### config.mk
export PLATFORM = asap7
export DESIGN_NAME = pc_sequencer
export DESIGN_NICKNAME = d
export VERILOG_FILES = /design/src/rtl/pc_sequencer_pkg.sv /design/src/rtl/pc_sequencer_return_stack.sv /design/src/rtl/pc_sequencer.sv
export SDC_FILE = /design/constraint.sdc
export NUM_CORES = 1
export LEC_CHECK = 0
export BUFFER_PORTS_ARGS = -buffer_cell BUFx4_ASAP7_75t_R
export CAP_MARGIN = 30
export CORE_ASPECT_RATIO = 2
export CORE_UTILIZATION = 55
export CORNER = TC
export DETAILED_ROUTE_END_ITERATION = 8
export HOLD_SLACK_MARGIN = 15.0
export PLACE_DENSITY = 0.88
export SLEW_MARGIN = 20
export SYNTH_ARGS = -nofsm -noshare
export SYNTH_HDL_FRONTEND = slang
export SYNTH_HIERARCHICAL = 1
export SYNTH_MINIMUM_KEEP_SIZE = 0
export SYNTH_SLANG_ARGS = --single-unit
### constraint.sdc
# times in ps, capacitances in fF
create_clock -name clock -period 330 [get_ports clock]
set_input_delay 33 -clock clock [delete_from_list [all_inputs] [get_ports clock]]
set_output_delay 33 -clock clock [all_outputs]
set_load 5 [all_outputs]
### src/rtl/pc_sequencer_pkg.sv
// -----------------------------------------------------------------------------
// pc_sequencer_pkg
// Shared encodings for the PC sequencer and the next-address mux that consumes
// its select output.
//   pc_sel_e      : next-address mux select codes
//   fault_code_e  : sticky fault reason reported by the sequencer
//   seq_state_e   : sequencer control states
// -----------------------------------------------------------------------------
package pc_sequencer_pkg;

    typedef enum logic [2:0] {
        PC_SEL_STACK  = 3'b000,
        PC_SEL_JR     = 3'b001,
        PC_SEL_NPC    = 3'b010,
        PC_SEL_BRANCH = 3'b011,
        PC_SEL_HALT   = 3'b100
    } pc_sel_e;

    typedef enum logic [1:0] {
        FAULT_NONE      = 2'b00,
        FAULT_OVERFLOW  = 2'b01,
        FAULT_UNDERFLOW = 2'b10
    } fault_code_e;

    typedef enum logic [1:0] {
        ST_RUN    = 2'b00,
        ST_HALTED = 2'b01,
        ST_FAULT  = 2'b10
    } seq_state_e;

endpackage

### src/rtl/pc_sequencer_return_stack.sv
// -----------------------------------------------------------------------------
// return_stack
// LIFO of return addresses with an occupancy counter that never wraps.
// Ports:
//   clock, reset : clock and synchronous active-high reset (clears pointer only)
//   push, pop    : push push_data / drop the top entry on the next edge
//   push_data    : address to push
//   top          : most recent unpopped entry, 0 when empty
//   depth        : current occupancy, 0..DEPTH
//   full, empty  : occupancy flags
// -----------------------------------------------------------------------------
module return_stack #(
    parameter  int DEPTH  = 8,
    parameter  int ADDR_W = 32,
    localparam int PTR_W  = $clog2(DEPTH),
    localparam int CNT_W  = PTR_W + 1
) (
    input  logic              clock,
    input  logic              reset,
    input  logic              push,
    input  logic              pop,
    input  logic [ADDR_W-1:0] push_data,
    output logic [ADDR_W-1:0] top,
    output logic [CNT_W-1:0]  depth,
    output logic              full,
    output logic              empty
);

    localparam logic [CNT_W-1:0] CAPACITY = CNT_W'(DEPTH);
    localparam logic [CNT_W-1:0] CNT_ONE  = CNT_W'(1);
    localparam logic [PTR_W-1:0] PTR_ONE  = PTR_W'(1);

    logic [ADDR_W-1:0] entries [DEPTH];
    logic [CNT_W-1:0]  count_q;
    logic [PTR_W-1:0]  top_index;

    // Occupancy flags and the top-of-stack read. Because DEPTH is a power of
    // two, the low pointer bits minus one land on the right slot even when the
    // counter sits exactly at DEPTH.
    assign full      = (count_q == CAPACITY);
    assign empty     = (count_q == '0);
    assign depth     = count_q;
    assign top_index = count_q[PTR_W-1:0] - PTR_ONE;
    assign top       = empty ? '0 : entries[top_index];

    // Occupancy counter. Push is refused when full and pop when empty, so the
    // pointer stays inside 0..DEPTH whatever the caller asks for.
    always_ff @(posedge clock) begin
        if (reset) begin
            count_q <= '0;
        end else if (push && !full) begin
            count_q <= count_q + CNT_ONE;
        end else if (pop && !empty) begin
            count_q <= count_q - CNT_ONE;
        end
    end

    // Entry storage. Contents are not cleared on reset; the counter alone
    // decides which entries are live.
    always_ff @(posedge clock) begin
        if (!reset && push && !full) begin
            entries[count_q[PTR_W-1:0]] <= push_data;
        end
    end

endmodule

### src/rtl/pc_sequencer.sv
// -----------------------------------------------------------------------------
// pc_sequencer
// Control-flow sequencer: decodes the control class of the current instruction
// into a next-address mux select, manages the return-address stack and tracks
// RUN / HALTED / FAULT state.
// Ports:
//   clock, reset          : clock and synchronous active-high reset
//   stall                 : pipeline stall, freezes PC and stack
//   instr_valid           : decode-stage control inputs valid
//   is_branch, branch_taken, is_jr, is_call, is_ret, is_halt : control class
//   resume                : leave HALTED
//   pc_1                  : PC+1, pushed as return address on call
//   pc_select             : next-address mux select (combinational)
//   stack_top             : top return-stack entry
//   stack_depth           : return-stack occupancy
//   halted, fault         : state flags
//   fault_code            : sticky fault reason, cleared only by reset
// -----------------------------------------------------------------------------
module pc_sequencer
    import pc_sequencer_pkg::*;
#(
    parameter  int STACK_DEPTH = 8,
    parameter  int ADDR_W      = 32,
    localparam int DEPTH_W     = $clog2(STACK_DEPTH) + 1
) (
    input  logic               clock,
    input  logic               reset,
    input  logic               stall,
    input  logic               instr_valid,
    input  logic               is_branch,
    input  logic               branch_taken,
    input  logic               is_jr,
    input  logic               is_call,
    input  logic               is_ret,
    input  logic               is_halt,
    input  logic               resume,
    input  logic [ADDR_W-1:0]  pc_1,
    output logic [2:0]         pc_select,
    output logic [ADDR_W-1:0]  stack_top,
    output logic [DEPTH_W-1:0] stack_depth,
    output logic               halted,
    output logic               fault,
    output logic [1:0]         fault_code
);

    seq_state_e  state_q;
    seq_state_e  state_next;
    fault_code_e fault_q;
    fault_code_e fault_next;
    pc_sel_e     sel;
    logic        do_push;
    logic        do_pop;
    logic        stack_full;
    logic        stack_empty;

    return_stack #(
        .DEPTH  (STACK_DEPTH),
        .ADDR_W (ADDR_W)
    ) u_return_stack (
        .clock     (clock),
        .reset     (reset),
        .push      (do_push),
        .pop       (do_pop),
        .push_data (pc_1),
        .top       (stack_top),
        .depth     (stack_depth),
        .full      (stack_full),
        .empty     (stack_empty)
    );

    // State and sticky fault code register. The fault code only changes on the
    // transition into FAULT, so once set it holds until reset.
    always_ff @(posedge clock) begin
        if (reset) begin
            state_q <= ST_RUN;
            fault_q <= FAULT_NONE;
        end else begin
            state_q <= state_next;
            fault_q <= fault_next;
        end
    end

    // Next-state and select decode. The select is purely combinational so the
    // mux sees it in the same cycle; stack and state follow on the next edge.
    // In RUN the flags are taken in strict priority order and lower-priority
    // flags are ignored. A ret on an empty stack or a call on a full stack
    // parks the machine in FAULT instead of touching the stack. Reset forces
    // the NPC select regardless of state.
    always_comb begin
        sel        = PC_SEL_NPC;
        state_next = state_q;
        fault_next = fault_q;
        do_push    = 1'b0;
        do_pop     = 1'b0;
        unique case (state_q)
            ST_RUN: begin
                if (stall) begin
                    sel = PC_SEL_HALT;
                end else if (instr_valid) begin
                    if (is_halt) begin
                        sel        = PC_SEL_HALT;
                        state_next = ST_HALTED;
                    end else if (is_ret) begin
                        if (!stack_empty) begin
                            sel    = PC_SEL_STACK;
                            do_pop = 1'b1;
                        end else begin
                            sel        = PC_SEL_HALT;
                            fault_next = FAULT_UNDERFLOW;
                            state_next = ST_FAULT;
                        end
                    end else if (is_call) begin
                        if (!stack_full) begin
                            sel     = PC_SEL_BRANCH;
                            do_push = 1'b1;
                        end else begin
                            sel        = PC_SEL_HALT;
                            fault_next = FAULT_OVERFLOW;
                            state_next = ST_FAULT;
                        end
                    end else if (is_jr) begin
                        sel = PC_SEL_JR;
                    end else if (is_branch && branch_taken) begin
                        sel = PC_SEL_BRANCH;
                    end
                end
            end
            ST_HALTED: begin
                sel = PC_SEL_HALT;
                if (resume) begin
                    state_next = ST_RUN;
                end
            end
            ST_FAULT: begin
                sel = PC_SEL_HALT;
            end
            default: begin
                sel        = PC_SEL_HALT;
                state_next = ST_FAULT;
            end
        endcase
        if (reset) begin
            sel     = PC_SEL_NPC;
            do_push = 1'b0;
            do_pop  = 1'b0;
        end
    end

    // Status outputs taken straight from the registered state.
    assign pc_select  = sel;
    assign halted     = (state_q == ST_HALTED);
    assign fault      = (state_q == ST_FAULT);
    assign fault_code = fault_q;

endmodule

# Word-level counts from Yosys, hierarchy flattened

Memories as Yosys holds them, arrays and structs flattened.
Index checks and enable logic that the tools add are counted.

Add/sub/neg operators: 3
Equality and inequality tests: 10
Mux-type cells: 43
Bitwise gates (word level): 3
Reduce and logical (&&, ||, !) cells: 15

Operator list:

| kind                                                                    | number |
|---|---|
| 32-bit 2-to-1 mux                                                       | 1 |
| 3-bit 2-to-1 mux                                                        | 9 |
| 2-bit 2-to-1 mux                                                        | 12 |
| 1-bit 2-to-1 mux                                                        | 18 |
| 7-bit AND reduction                                                     | 2 |
| 4-bit inequality test, second input constant                            | 3 |
| 4-bit 2-to-1 mux                                                        | 2 |
| 2-bit inequality test, second input constant                            | 3 |
| 2-bit one-hot mux with 3 select lines                                   | 1 |
| 2-bit nonzero test                                                      | 3 |
| 1-bit logical AND                                                       | 5 |
| 4-bit by 1-bit adder with 4-bit output, second input constant           | 1 |
| 4-bit equality test, second input constant                              | 1 |
| 4-bit zero test                                                         | 1 |
| 4-bit by 1-bit subtractor with 4-bit output, second input constant      | 1 |
| 1-bit zero test                                                         | 3 |
| 1-bit NOT                                                               | 3 |
| 3-bit by 1-bit subtractor with 3-bit output, second input constant      | 1 |
| 2-bit by 1-bit equality test with 1-bit output, second input constant   | 1 |
| 2-bit equality test, second input constant                              | 1 |
| 2-bit zero test                                                         | 1 |
| 2-bit by 1-bit inequality test with 1-bit output, second input constant | 1 |

Bits in registers: 8
Bits in writable memories: 256
Logic and storage cells: 78
Memories: 1

Memories:

| name                   | words | bits a word | rd ports | clocked after Yosys merged registers in | write ports | RTL line                        | source |
|---|---|---|---|---|---|---|---|
| u_return_stack.entries | 8     | 32          | 1        | 0                                       | 1           | pc_sequencer_return_stack.sv:33 | `logic [ADDR_W-1:0] entries [DEPTH];` |

# Depth between registers and ports, before layout

Gate-level depths: netlist (run 1).

Depth after elaboration: 13
Gate-level depth with buffers: 10

# Cells and area by module

Netlist (run 1), hierarchy kept.

Modules (own cells, without submodules):

| module       | times used | cells each | area each (um2) | sequential area each (um2) |
|---|---|---|---|---|
| return_stack | 1          | 1406       | 175.908         | 75.816 |
| pc_sequencer | 1          | 43         | 4.651           | 1.166 |

# Worst setup path before layout (run 1)

OpenSTA, ideal clock, no wires.

Path type: register to register
From: register u_return_stack.count_q[3], in the netlist u_return_stack/depth[3]
To: memory u_return_stack.entries[3][10]
Setup time: 20.0 ps
Data arrival time: 330.3 ps
Required time: 310.0 ps
Setup slack: -20.4 ps
Stages on the path, launching flop included: 10
Cells stage by stage: DFFHQNx1 INVx1 AND2x2 INVx1 AND3x2 BUFx2 AND4x1 BUFx3 BUFx2 AO21x1

Cells in the longest elaborated chain, start to end: 13

RTL lines:

| what                                   | RTL line                        | source |
|---|---|---|
| from (decl)                            | pc_sequencer_return_stack.sv:34 | `logic [CNT_W-1:0] count_q;` |
| from (signal assigned)                 | pc_sequencer_return_stack.sv:52 | `count_q <= count_q + CNT_ONE;` |
| from (signal assigned)                 | pc_sequencer_return_stack.sv:54 | `count_q <= count_q - CNT_ONE;` |
| 4-bit equality test                    | pc_sequencer_return_stack.sv:40 | `assign full = (count_q == CAPACITY);` |
| net stack_full                         | pc_sequencer.sv:53              | `logic stack_full;` |
| 1-bit 2-to-1 mux                       | pc_sequencer.sv:113             | `if (!stack_full) begin` |
| 1-bit 2-to-1 mux                       | pc_sequencer.sv:112             | `end else if (is_call) begin` |
| 1-bit 2-to-1 mux                       | pc_sequencer.sv:103             | `end else if (is_ret) begin` |
| 1-bit 2-to-1 mux                       | pc_sequencer.sv:100             | `if (is_halt) begin` |
| 1-bit 2-to-1 mux                       | pc_sequencer.sv:99              | `end else if (instr_valid) begin` |
| 1-bit 2-to-1 mux                       | pc_sequencer.sv:97              | `if (stall) begin` |
| 1-bit 2-to-1 mux                       | pc_sequencer.sv:95              | `unique case (state_q)` |
| 1-bit 2-to-1 mux                       | pc_sequencer.sv:142             | `if (reset) begin` |
| net do_push                            | pc_sequencer.sv:51              | `logic do_push;` |
| 1-bit logical AND (2 in a row)         | pc_sequencer_return_stack.sv:61 | `if (!reset && push && !full) begin` |
| 1-bit 2-to-1 mux                       | pc_sequencer_return_stack.sv:61 |  |
| 1-bit 2-to-1 mux (not written as such) | pc_sequencer_return_stack.sv:62 | `entries[count_q[PTR_W-1:0]] <= push_data;` |
| to (decl)                              | pc_sequencer_return_stack.sv:33 |  |

The timed path passes the listed nets, and every way through them passes these cells.

# Worst setup path after layout (run 1)

From: register u_return_stack.count_q[1], in the netlist u_return_stack/depth[1]
To: output port stack_top[20]

Cells in the longest elaborated chain, start to end: 3

RTL lines:

| what                                        | RTL line                        | source |
|---|---|---|
| 3-bit by 1-bit subtractor with 3-bit output | pc_sequencer_return_stack.sv:43 | `assign top_index = count_q[PTR_W-1:0] - PTR_ONE;` |
| memory read 8 x 32 bit                      | --                              |  |
| 32-bit 2-to-1 mux *                         | pc_sequencer_return_stack.sv:44 | `assign top = empty ? '0 : entries[top_index];` |
| to (decl)                                   | pc_sequencer.sv:39              | `output logic [ADDR_W-1:0] stack_top,` |

Every way passes the cells marked *; elsewhere a longest branch is shown, timed or not.

==> metrics.cfg, run 1 <==
[status]
violations = setup timing
status = finished with violations

[worst_setup_path]
reg2reg_from = u_return_stack/depth[1]
critPathSlowestCell = DFFHQNx3
path_max_fanout = 69
worstPathCellList = BUFx12f > BUFx24 > OA211x2 > OR3x1 > AND3x1 > BUFx4
max_stage_delay_ps = 76
crit_required_ps = 297
end_kind = primary output
cp_num_buf_inv = 3
rr_worst_depth = 11
reg2reg_to = u_return_stack/entries[6][20]
crit_type = reg2out
crit_family = buffers and inverters
reg2reg_slack_ps = -33
start_kind = flip-flop
cp.arrival_ps = 399

[layout]
diodes = 0
fin_cells = 1814
multi_input_area_um2 = 88.5
nNetsFinal = 1661
drive_above_1_share = 0.292
fillers = 1402
regArea_um2 = 77.0
area_growth_syn_to_layout_pct = 18.8
final_area_um2 = 214

[flow_run]
max_cap_violations = 0

[power_and_ir_drop]
seqPwrFrac = 0.562
p_int_mw = 1.39
p_comb_frac = 0.063
p_switching_uw = 395
cellPowerDensity_nw_per_um2 = 8330
peakVddDrop_mv = 3.71
clkPwrFrac = 0.375
leakage_nw = 243
switching_share = 0.221

[global_routing]
gr-total-overflow = 0
grt_start_max_net_pins = 70
grt_pass1_wl_um = 5700
first_global_vias = 12100
grt.total_usage = 0.105

[sta]
setup_slack_ps = -102
slew_headroom = 0.561
slew_violations = 0
worst_slew_pin_slew_ps = 140
finalSetupViolCount = 227
fin_crit_ps = 432
fmax_mhz = 2320
clock_skew_ps = 7.94
finalCritPeriodShare = 1.31
finalSetupTns_ps = -4933
hold_viol = 0
rsz0062_at_grt = true
fin_hold_ws_ps = 19.1

[synth]
synth.most_common_cell = AO21x1
syn_avg_cell_area_um2 = 0.125
synth_flop_cell = DFFHQNx1
synth_compound_area_frac = 0.223
yosysUniqueCellTypes = 33
synth_area_um2 = 181
synth_xor_area_frac = 0.00355
synth-simple-area-share = 0.252
async_reset_ff_frac = 0
synth-seq-cells = 264
ys_seq_area_frac = 0.426
synth_comb_area_leader = simple AND/OR/NAND/NOR gates
yosysTopAreaCellShare = 0.426
synthTopCellsByArea = DFFHQNx1 43%, AO21x1 13%, NOR2x1 13%
yosysTopAreaCell = DFFHQNx1
synthTopCellsByCount = 266 x AO21x1, 264 x DFFHQNx1, 260 x NOR2x1, 140 x INVx1, 132 x NAND2x1
synth_warnings = 33
synthCells = 1449
synth_nets = 1492
synthAdderAreaFrac = 0

[worst_hold_path]
min_delay_worst_endpoint = state_q[0]
hold_class = in2reg
whs_path_depth = 4
hold_path.startpoint = is_halt

[routing]
ant_nets = 0
drc = 0
via_per_inst = 7.17
wl_m4_um = 325
routed-wl-m3_um = 2220
wl_um = 3940
wl_per_cell_um = 2.17
drtIter0Drc = 401
wl_m2_um = 1310
vias = 13000
drtPass1Iterations = 4

[placement]
place_ws_ps = -21.5
gp_congestion = 0.547
placed_area_um2 = 194
placed_cells_incl_taps = 1684
io_buffers = 85
dp_hpwl_um = 2320

[clocking]
numCtsBuffers = 14
cts_buffer_depth = 3
cts_htree_levels = 1
cts_sinks = 264
cts_root_buf = BUFx8
clk_latency_ps = 84
clk_pin_slew_worst_paths_ps = 18
cts_tree = done

[floorplan]
die_area_um2 = 409
core_um2 = 323
initial_core_util = 0.558
ioPinCount = 86
floorplan.rows = 94
die_x_um = 14.8
die_h_um = 27.6

worst reg2reg max path: stages (launching register included):
cell and delay, ps:
DFFHQNx3 76, BUFx3 27, AND3x2 23, AND2x2 24, INVx1 10, AND3x4 34, AND3x2 38, AND3x4 39
BUFx3 25, BUFx12f 18, NOR2x2 16, AO21x1 24
cell type report:
type | instances | share of cell area
clock buffer | 20 | 0.0246
clock inverter | 4 | 0.00265
inverter | 144 | 0.0302
multi-input combinational | 930 | 0.413
sequential | 264 | 0.359
tap | 188 | 0.0256
timing repair buffer | 264 | 0.145
per-stage QoR:
| step | power (mW) | util |
|---|---|---|
| CTS | 1.78 | 0.640 |
| detailed placement | 1.13 | 0.598 |
| global placement | 1.13 | 0.598 |
| floorplan | 1.09 | - |
| finish | 1.79 | 0.663 |
| global route | 1.81 | 0.663 |
power groups by stage:
stage | clock (mW) | sequential (mW) | combinational, mW
2_1_floorplan | 0 | 1.04 | 0.0593
3_3_place_gp | 0 | 1.04 | 0.0928
3_5_place_dp | 0 | 1.04 | 0.0947
4_1_cts | 0.669 | 1.01 | 0.110
5_1_grt | 0.694 | 1.00 | 0.117
6_report | 0.669 | 1.00 | 0.113
cell families after synthesis:
group | Yosys count
AND/OR/NAND/NOR | 514
XOR/XNOR | 4
AO/OA/AOI/OAI | 412
buffers and inverters | 255
flip-flops | 264
sequential cells by signal, summed over array words and instances (netlist names):
name / count
fault_code: 2
state_q: 2
u_return_stack/depth: 4
u_return_stack/entries: 256
placed cells by master (no fill, tap or decap), drive strengths merged:
cell,instances
BUF,284
AO21,266
DFFHQN,264
NOR2,260
INV,147
NAND2,133
OA211,130
OR3,66
AND3,40
OAI21,6
AND2,5
AND4,4
AND5,3
AOI21,3
OA21,3
XNOR2,3
AO221,2
OR2,1
NAND3,1
AO32,1
CKINVDC,1
OAI22,1
OR4,1
XOR2,1
routing by layer:
layer	up-vias	global-route usage	share of wire
M5	0	0.0214	0.022
M1	5111	-	-
M4	72	0.0175	0.082
M7	-	0	0
M6	0	0	0
M3	788	0.246	0.56
M2	7043	0.219	0.33
worst max-delay path by stage:
stage,from,end,slack [ps],cells past startpoint
floorplan,state_q[1],u_return_stack/entries[3][0],-2,8
finish,u_return_stack/depth[1],stack_top[20],-102,6
global placement,stall,u_return_stack/entries[6][8],-16,9
global route,u_return_stack/depth[1],stack_top[20],-105,6
detailed placement,stall,u_return_stack/entries[6][8],-21,9
CTS,u_return_stack/depth[1],stack_top[19],-74,7
what timing repair did:
item,4_1_cts,5_1_grt
hold endpoints to repair,262,0
setup buffers,3,17
gates cloned,2,13
pin swaps,1,25
hold buffers,71,0
gates resized for setup,59,99
setup endpoints to repair,79,224
No activity file was read; power rests on OpenSTA's default activity.
==> inputs of run 2 (changes only) <==
--- a/config.mk
+++ b/config.mk
@@ -5,12 +5,12 @@
 export SDC_FILE = /design/constraint.sdc
 export NUM_CORES = 1
 export LEC_CHECK = 0
-export BUFFER_PORTS_ARGS = -buffer_cell BUFx4_ASAP7_75t_R
 export CAP_MARGIN = 30
 export CORE_ASPECT_RATIO = 2
-export CORE_UTILIZATION = 55
+export CORE_UTILIZATION = 57
 export CORNER = TC
 export DETAILED_ROUTE_END_ITERATION = 8
+export DONT_BUFFER_PORTS = 1
 export HOLD_SLACK_MARGIN = 15.0
 export PLACE_DENSITY = 0.88
 export SLEW_MARGIN = 20
==> constraint.sdc (replaced) <==
# times in ps, capacitances in fF
create_clock -name clock -period 330 [get_ports clock]
set_input_delay 49.5 -clock clock [delete_from_list [all_inputs] [get_ports clock]]
set_output_delay 49.5 -clock clock [all_outputs]
set_load 5 [all_outputs]
==> run 2 against run 1 <==
Effect of this change:
- highest routed layer unchanged
- cell count down 5.2%
- the flow still finishes with violations (setup timing)
- register-to-register slack better by 23 ps
- worst hold slack worse by 3.5 ps
- largest cell class unchanged
- critical path depth up 1
==> metrics.cfg, run 2 (synthesized netlist as in run 1, its figures left out) <==
[power_and_ir_drop]
peakVddDrop_mv = 3.89
total_power_mw = 1.74
leakage_nw = 221
cellPowerDensity_nw_per_um2 = 8550

[clocking]
cts_htree_levels = 1
clk_latency_ps = 83
cts_tree = done
cts_buffer_depth = 3
numCtsBuffers = 14
cts_sinks = 264
cts_root_buf = BUFx8
clk_pin_slew_worst_paths_ps = 20

[layout]
fin_cells = 1719
regArea_um2 = 77.0
fillers = 1435
largest_register_ffs = 256
final_area_um2 = 203
final_common_cell = AO21x1
multi_input_area_um2 = 89.1
area_growth_syn_to_layout_pct = 12.6
nNetsFinal = 1570
diodes = 0
final_cell_mix = 265 x AO21x1, 262 x DFFHQNx1, 260 x NOR2x1
drive_above_1_share = 0.266

[routing]
vias = 12500
wl_m2_um = 1310
via_per_inst = 7.29
wl_um = 3880
drc = 0
wl_per_cell_um = 2.26
wl_m4_um = 340
highest-signal-layer = M5
drtIter0Drc = 353
ant_nets = 0
drtPass1Iterations = 4
routed-wl-m3_um = 2170

[floorplan]
initial_core_util = 0.580
core_um2 = 311
floorplan.rows = 92
die_area_um2 = 396
ioPinCount = 86
die_h_um = 27.2
die_x_um = 14.6

[worst_setup_path]
rr_worst_depth = 8
crit_required_ps = 281
end_kind = primary output
cpMostUsedCell = BUFx12f
cp.arrival_ps = 357
reg2reg_to = u_return_stack/entries[4][14]
worstPathCellList = BUFx12f > BUFx12f > BUFx24 > NAND2x1 > OA211x2 > OR3x1 > AND3x4
critPathSlowestCell = DFFHQNx3
max_stage_delay_ps = 70
crit_type = reg2out
reg2reg_from = u_return_stack/depth[1]
reg2reg_slack_ps = -10
start_kind = flip-flop
path_max_fanout = 18

[sta]
clock_skew_ps = 6.67
slew_headroom = 0.599
setup_slack_ps = -77.0
rsz0062_at_grt = true
slew_violations = 0
worst_slew_pin_slew_ps = 128
fin_crit_ps = 407
finalSetupViolCount = 66
finalCritPeriodShare = 1.23
fmax_mhz = 2460
hold_viol = 0

[placement]
gp_congestion = 0.563
dp_hpwl_um = 2230
io_buffers = 0
placed_cells_incl_taps = 1572
placed_area_um2 = 182

[status]
status = finished with violations
violations = setup timing

[worst_hold_path]
hold_class = in2reg
whs_path_depth = 3
hold_path.startpoint = pc_1[10]
min_delay_worst_endpoint = u_return_stack/entries[7][10]

[flow_run]
max_cap_violations = 0

[global_routing]
grt.total_usage = 0.110
grt_start_max_net_pins = 65
grt_pass1_wl_um = 5710
first_global_vias = 11600
gr-total-overflow = 0

==> run 2: changes by cell type in the layout (fill, tap and decap cells not counted), sizes merged <==
cell / delta
INV: +2
CKINVDC: -1
BUF: -92
==> run 2: worst max path at each step <==
stage | end | slack (ps) | cells past startpoint | from
after floorplan | u_return_stack/entries[3][0] | -2 | 8 | state_q[1]
after global placement | u_return_stack/entries[6][7] | -12 | 7 | u_return_stack/depth[1]
after detailed placement | u_return_stack/entries[6][7] | -17 | 7 | u_return_stack/depth[1]
after CTS | stack_top[1] | -71 | 7 | u_return_stack/depth[1]
after global routing | stack_top[18] | -83 | 6 | u_return_stack/depth[1]
final | stack_top[21] | -77 | 7 | u_return_stack/depth[1]
==> run 2: area by class of cell <==
class,instances,area share
Timing Repair Buffer,173,0.0990
Sequential cell,264,0.379
Clock buffer,19,0.0234
Clock inverter,5,0.00229
Tap cell,184,0.0264
Multi-Input combinational cell,930,0.438
Inverter,144,0.0318
==> run 2: power breakdown <==
| group | leakage, nW | switching (mW) | internal, mW |
|---|---|---|---|
| Combinational | 156 | 0.0435 | 0.0549 |
| Sequential | 56.5 | 0.0204 | 0.982 |
| Clock | 7.83 | 0.330 | 0.307 |
| Total | 221 | 0.394 | 1.34 |
==> run 2: critical path, delay by kind of cell, from the launching register on <==
family | cells | cell delay [ps]
buffers and inverters | 3 | 69
flip-flops | 1 | 70
AO/OA/AOI/OAI | 1 | 37
AND/OR/NAND/NOR | 3 | 81
==> run 2: what timing repair did <==
item | in CTS | in global routing
gates resized for setup | 85 | 30
setup endpoints to repair | 100 | 202
hold buffers | 94 | 4
endpoints found under the hold margin | 264 | 17
setup buffers | 3 | 6
gates cloned | 5 | 11
pin swaps | 9 | 13
==> run 2: layer usage <==
metal,vias to the layer above,track usage
M3,754,0.264
M5,0,0.0214
M1,4929,-
M4,73,0.0193
M6,0,0
M2,6769,0.223
M7,-,0
==> run 2: through the flow <==
stage | TNS (ps) | worst slack (ps) | utilization | hold slack (ps)
2_1_floorplan | -88.7 | -1.57 | - | 44.2
3_3_place_gp | -269 | -11.7 | 0.586 | 45.3
3_5_place_dp | -457 | -16.7 | 0.586 | 45.4
4_1_cts | -2207 | -71.4 | 0.640 | 15.0
5_1_grt | -3037 | -82.7 | 0.653 | 15.1
6_report | -2422 | -77.0 | 0.653 | 15.6
==> inputs of run 3 (changes only) <==
--- a/config.mk
+++ b/config.mk
@@ -12,7 +12,7 @@
 export DETAILED_ROUTE_END_ITERATION = 8
 export DONT_BUFFER_PORTS = 1
 export HOLD_SLACK_MARGIN = 15.0
-export PLACE_DENSITY = 0.88
+export PLACE_DENSITY_LB_ADDON = 0.15
 export SLEW_MARGIN = 20
 export SYNTH_ARGS = -nofsm -noshare
 export SYNTH_HDL_FRONTEND = slang
==> run 3 against run 2 <==
Effect of this change:
- first-iteration DRC count shrank 13%
- non-clock buffer count is 45 higher
- sequential share of layout area down 1.2 points
- the flow still finishes with violations (setup timing)
- clock power grew 6.6%
- maximum frequency decreased by 6.9%
- global-route usage is 0.20 points lower
- largest power group unchanged
- utilization increased by 2.2 points
==> metrics.cfg, run 3 (synthesized netlist as in run 1, its figures left out) <==
[status]
status = finished with violations
violations = setup timing

[sta]
finalCritPeriodShare = 1.32
slew_headroom = 0.676
finalSetupViolCount = 106
hold_viol = 0
rsz0062_at_grt = true
worst_slew_pin_slew_ps = 104
slew_violations = 0
fin_crit_ps = 437
clock_skew_ps = 6.77
setup_slack_ps = -107
fmax_mhz = 2290

[routing]
drtPass1Iterations = 4
wl_m2_um = 1390
wl_um = 3940
wl_m4_um = 303
via_per_inst = 7.14
vias = 12600
ant_nets = 0
drc = 0
drtIter0Drc = 306
routed-wl-m3_um = 2150
wl_per_cell_um = 2.23

[global_routing]
grt_pass1_wl_um = 5570
gr-total-overflow = 0
first_global_vias = 11300
grt_start_max_net_pins = 61
grt.total_usage = 0.108

[floorplan]
die_x_um = 14.6
die_h_um = 27.2
die_area_um2 = 396
ioPinCount = 86
initial_core_util = 0.580
core_um2 = 311
floorplan.rows = 92

[power_and_ir_drop]
leakage_nw = 234
peakVddDrop_mv = 3.58
cellPowerDensity_nw_per_um2 = 8490

[worst_setup_path]
path_max_fanout = 30
critPathLaunch = u_return_stack/depth[1]
start_kind = flip-flop
reg2reg_from = u_return_stack/depth[1]
end_kind = primary output
crit_type = reg2out
crit_required_ps = 281
cp.arrival_ps = 388

[layout]
diodes = 0
final_cell_mix = 265 x AO21x1, 262 x DFFHQNx1, 259 x NOR2x1
drive_above_1_share = 0.298
largest_register_ffs = 256
nNetsFinal = 1617
area_growth_syn_to_layout_pct = 16.4
final_area_um2 = 210
final_common_cell = AO21x1
fin_cells = 1765

[placement]
gp_congestion = 0.539
dp_hpwl_um = 2220
placed_area_um2 = 184
io_buffers = 0
placed_cells_incl_taps = 1591

[worst_hold_path]
hold_class = in2reg
hold_path.startpoint = pc_1[13]

[flow_run]
max_cap_violations = 0

[clocking]
cts_root_buf = BUFx8
clk_latency_ps = 82
numCtsBuffers = 14
clk_pin_slew_worst_paths_ps = 22
cts_sinks = 264
cts_buffer_depth = 3
cts_tree = done
cts_htree_levels = 1

[run 3: cell count changes in the layout (fill, tap and decap cells not counted), moves of 3 or more]
cell     delta
BUFx4f      +7
BUFx8       +3
BUFx12f     +3
NAND2x1    -16
BUFx6f     +18
NAND2x2    +16
BUFx3      +18
BUFx10      -7
BUFx2       +6
[run 3: through the flow]
stage	hold WS [ps]	utilization	setup slack (ps)	setup TNS, ps	power [mW]
6_report	14.4	0.675	-107	-3096	1.78
5_1_grt	13.8	0.675	-102	-4479	1.82
4_1_cts	15.0	0.642	-73.8	-2230	1.79
3_5_place_dp	45.5	0.592	-5.88	-144	1.10
3_3_place_gp	45.2	0.592	-5.53	-53.2	1.10
2_1_floorplan	44.2	-	-1.57	-88.7	1.09
[run 3: routing by layer]
layer / up-vias / global-route usage / share of wire
M5: 0 / 0.0221 / 0.024
M1: 5025 / - / -
M4: 80 / 0.0209 / 0.077
M7: - / 0 / 0
M2: 6872 / 0.223 / 0.35
M3: 630 / 0.253 / 0.55
M6: 0 / 0 / 0
[run 3: final timing paths]
check / cells past startpoint / slack, ps / to
setup / recovery: 6 / -107 / stack_top[14]
hold / removal: 3 / 14 / u_return_stack/entries[7][13]
setup reg to reg: 10 / -12 / u_return_stack/entries[6][28]
hold reg to reg: 2 / 70 / u_return_stack/entries[2][20]
[run 3: cell type report]
type | count | area (um^2)
Fill cell | 1613 | 101
Multi-Input combinational cell | 932 | 90.7
Sequential cell | 264 | 77.0
Timing Repair Buffer | 218 | 24.8
Inverter | 144 | 6.55
Clock buffer | 21 | 5.57
Tap cell | 184 | 5.37
Clock inverter | 2 | 0.175
[run 3: repair_timing]
| action | 4_1_cts | 5_1_grt |
|---|---|---|
| gates cloned | 4 | 22 |
| setup buffers | 6 | 14 |
| hold endpoints to repair | 264 | 21 |
| gates resized for setup | 59 | 109 |
| hold buffers | 97 | 9 |
| pin swaps | 7 | 38 |
| endpoints found under the setup margin | 65 | 144 |
[run 3: report_power, final]
part | leakage [nW] | internal [mW] | switching, mW
logic | 169 | 0.0577 | 0.0436
registers | 56.5 | 0.983 | 0.0208
clock network | 8.80 | 0.357 | 0.322
[run 3: critical path, cell delays in order, from the launching register on]
cell      delay [ps]
DFFHQNx3          75
BUFx6f            28
BUFx6f            23
BUFx24            28
OA211x2           55
OR3x1             32
AND3x4            31
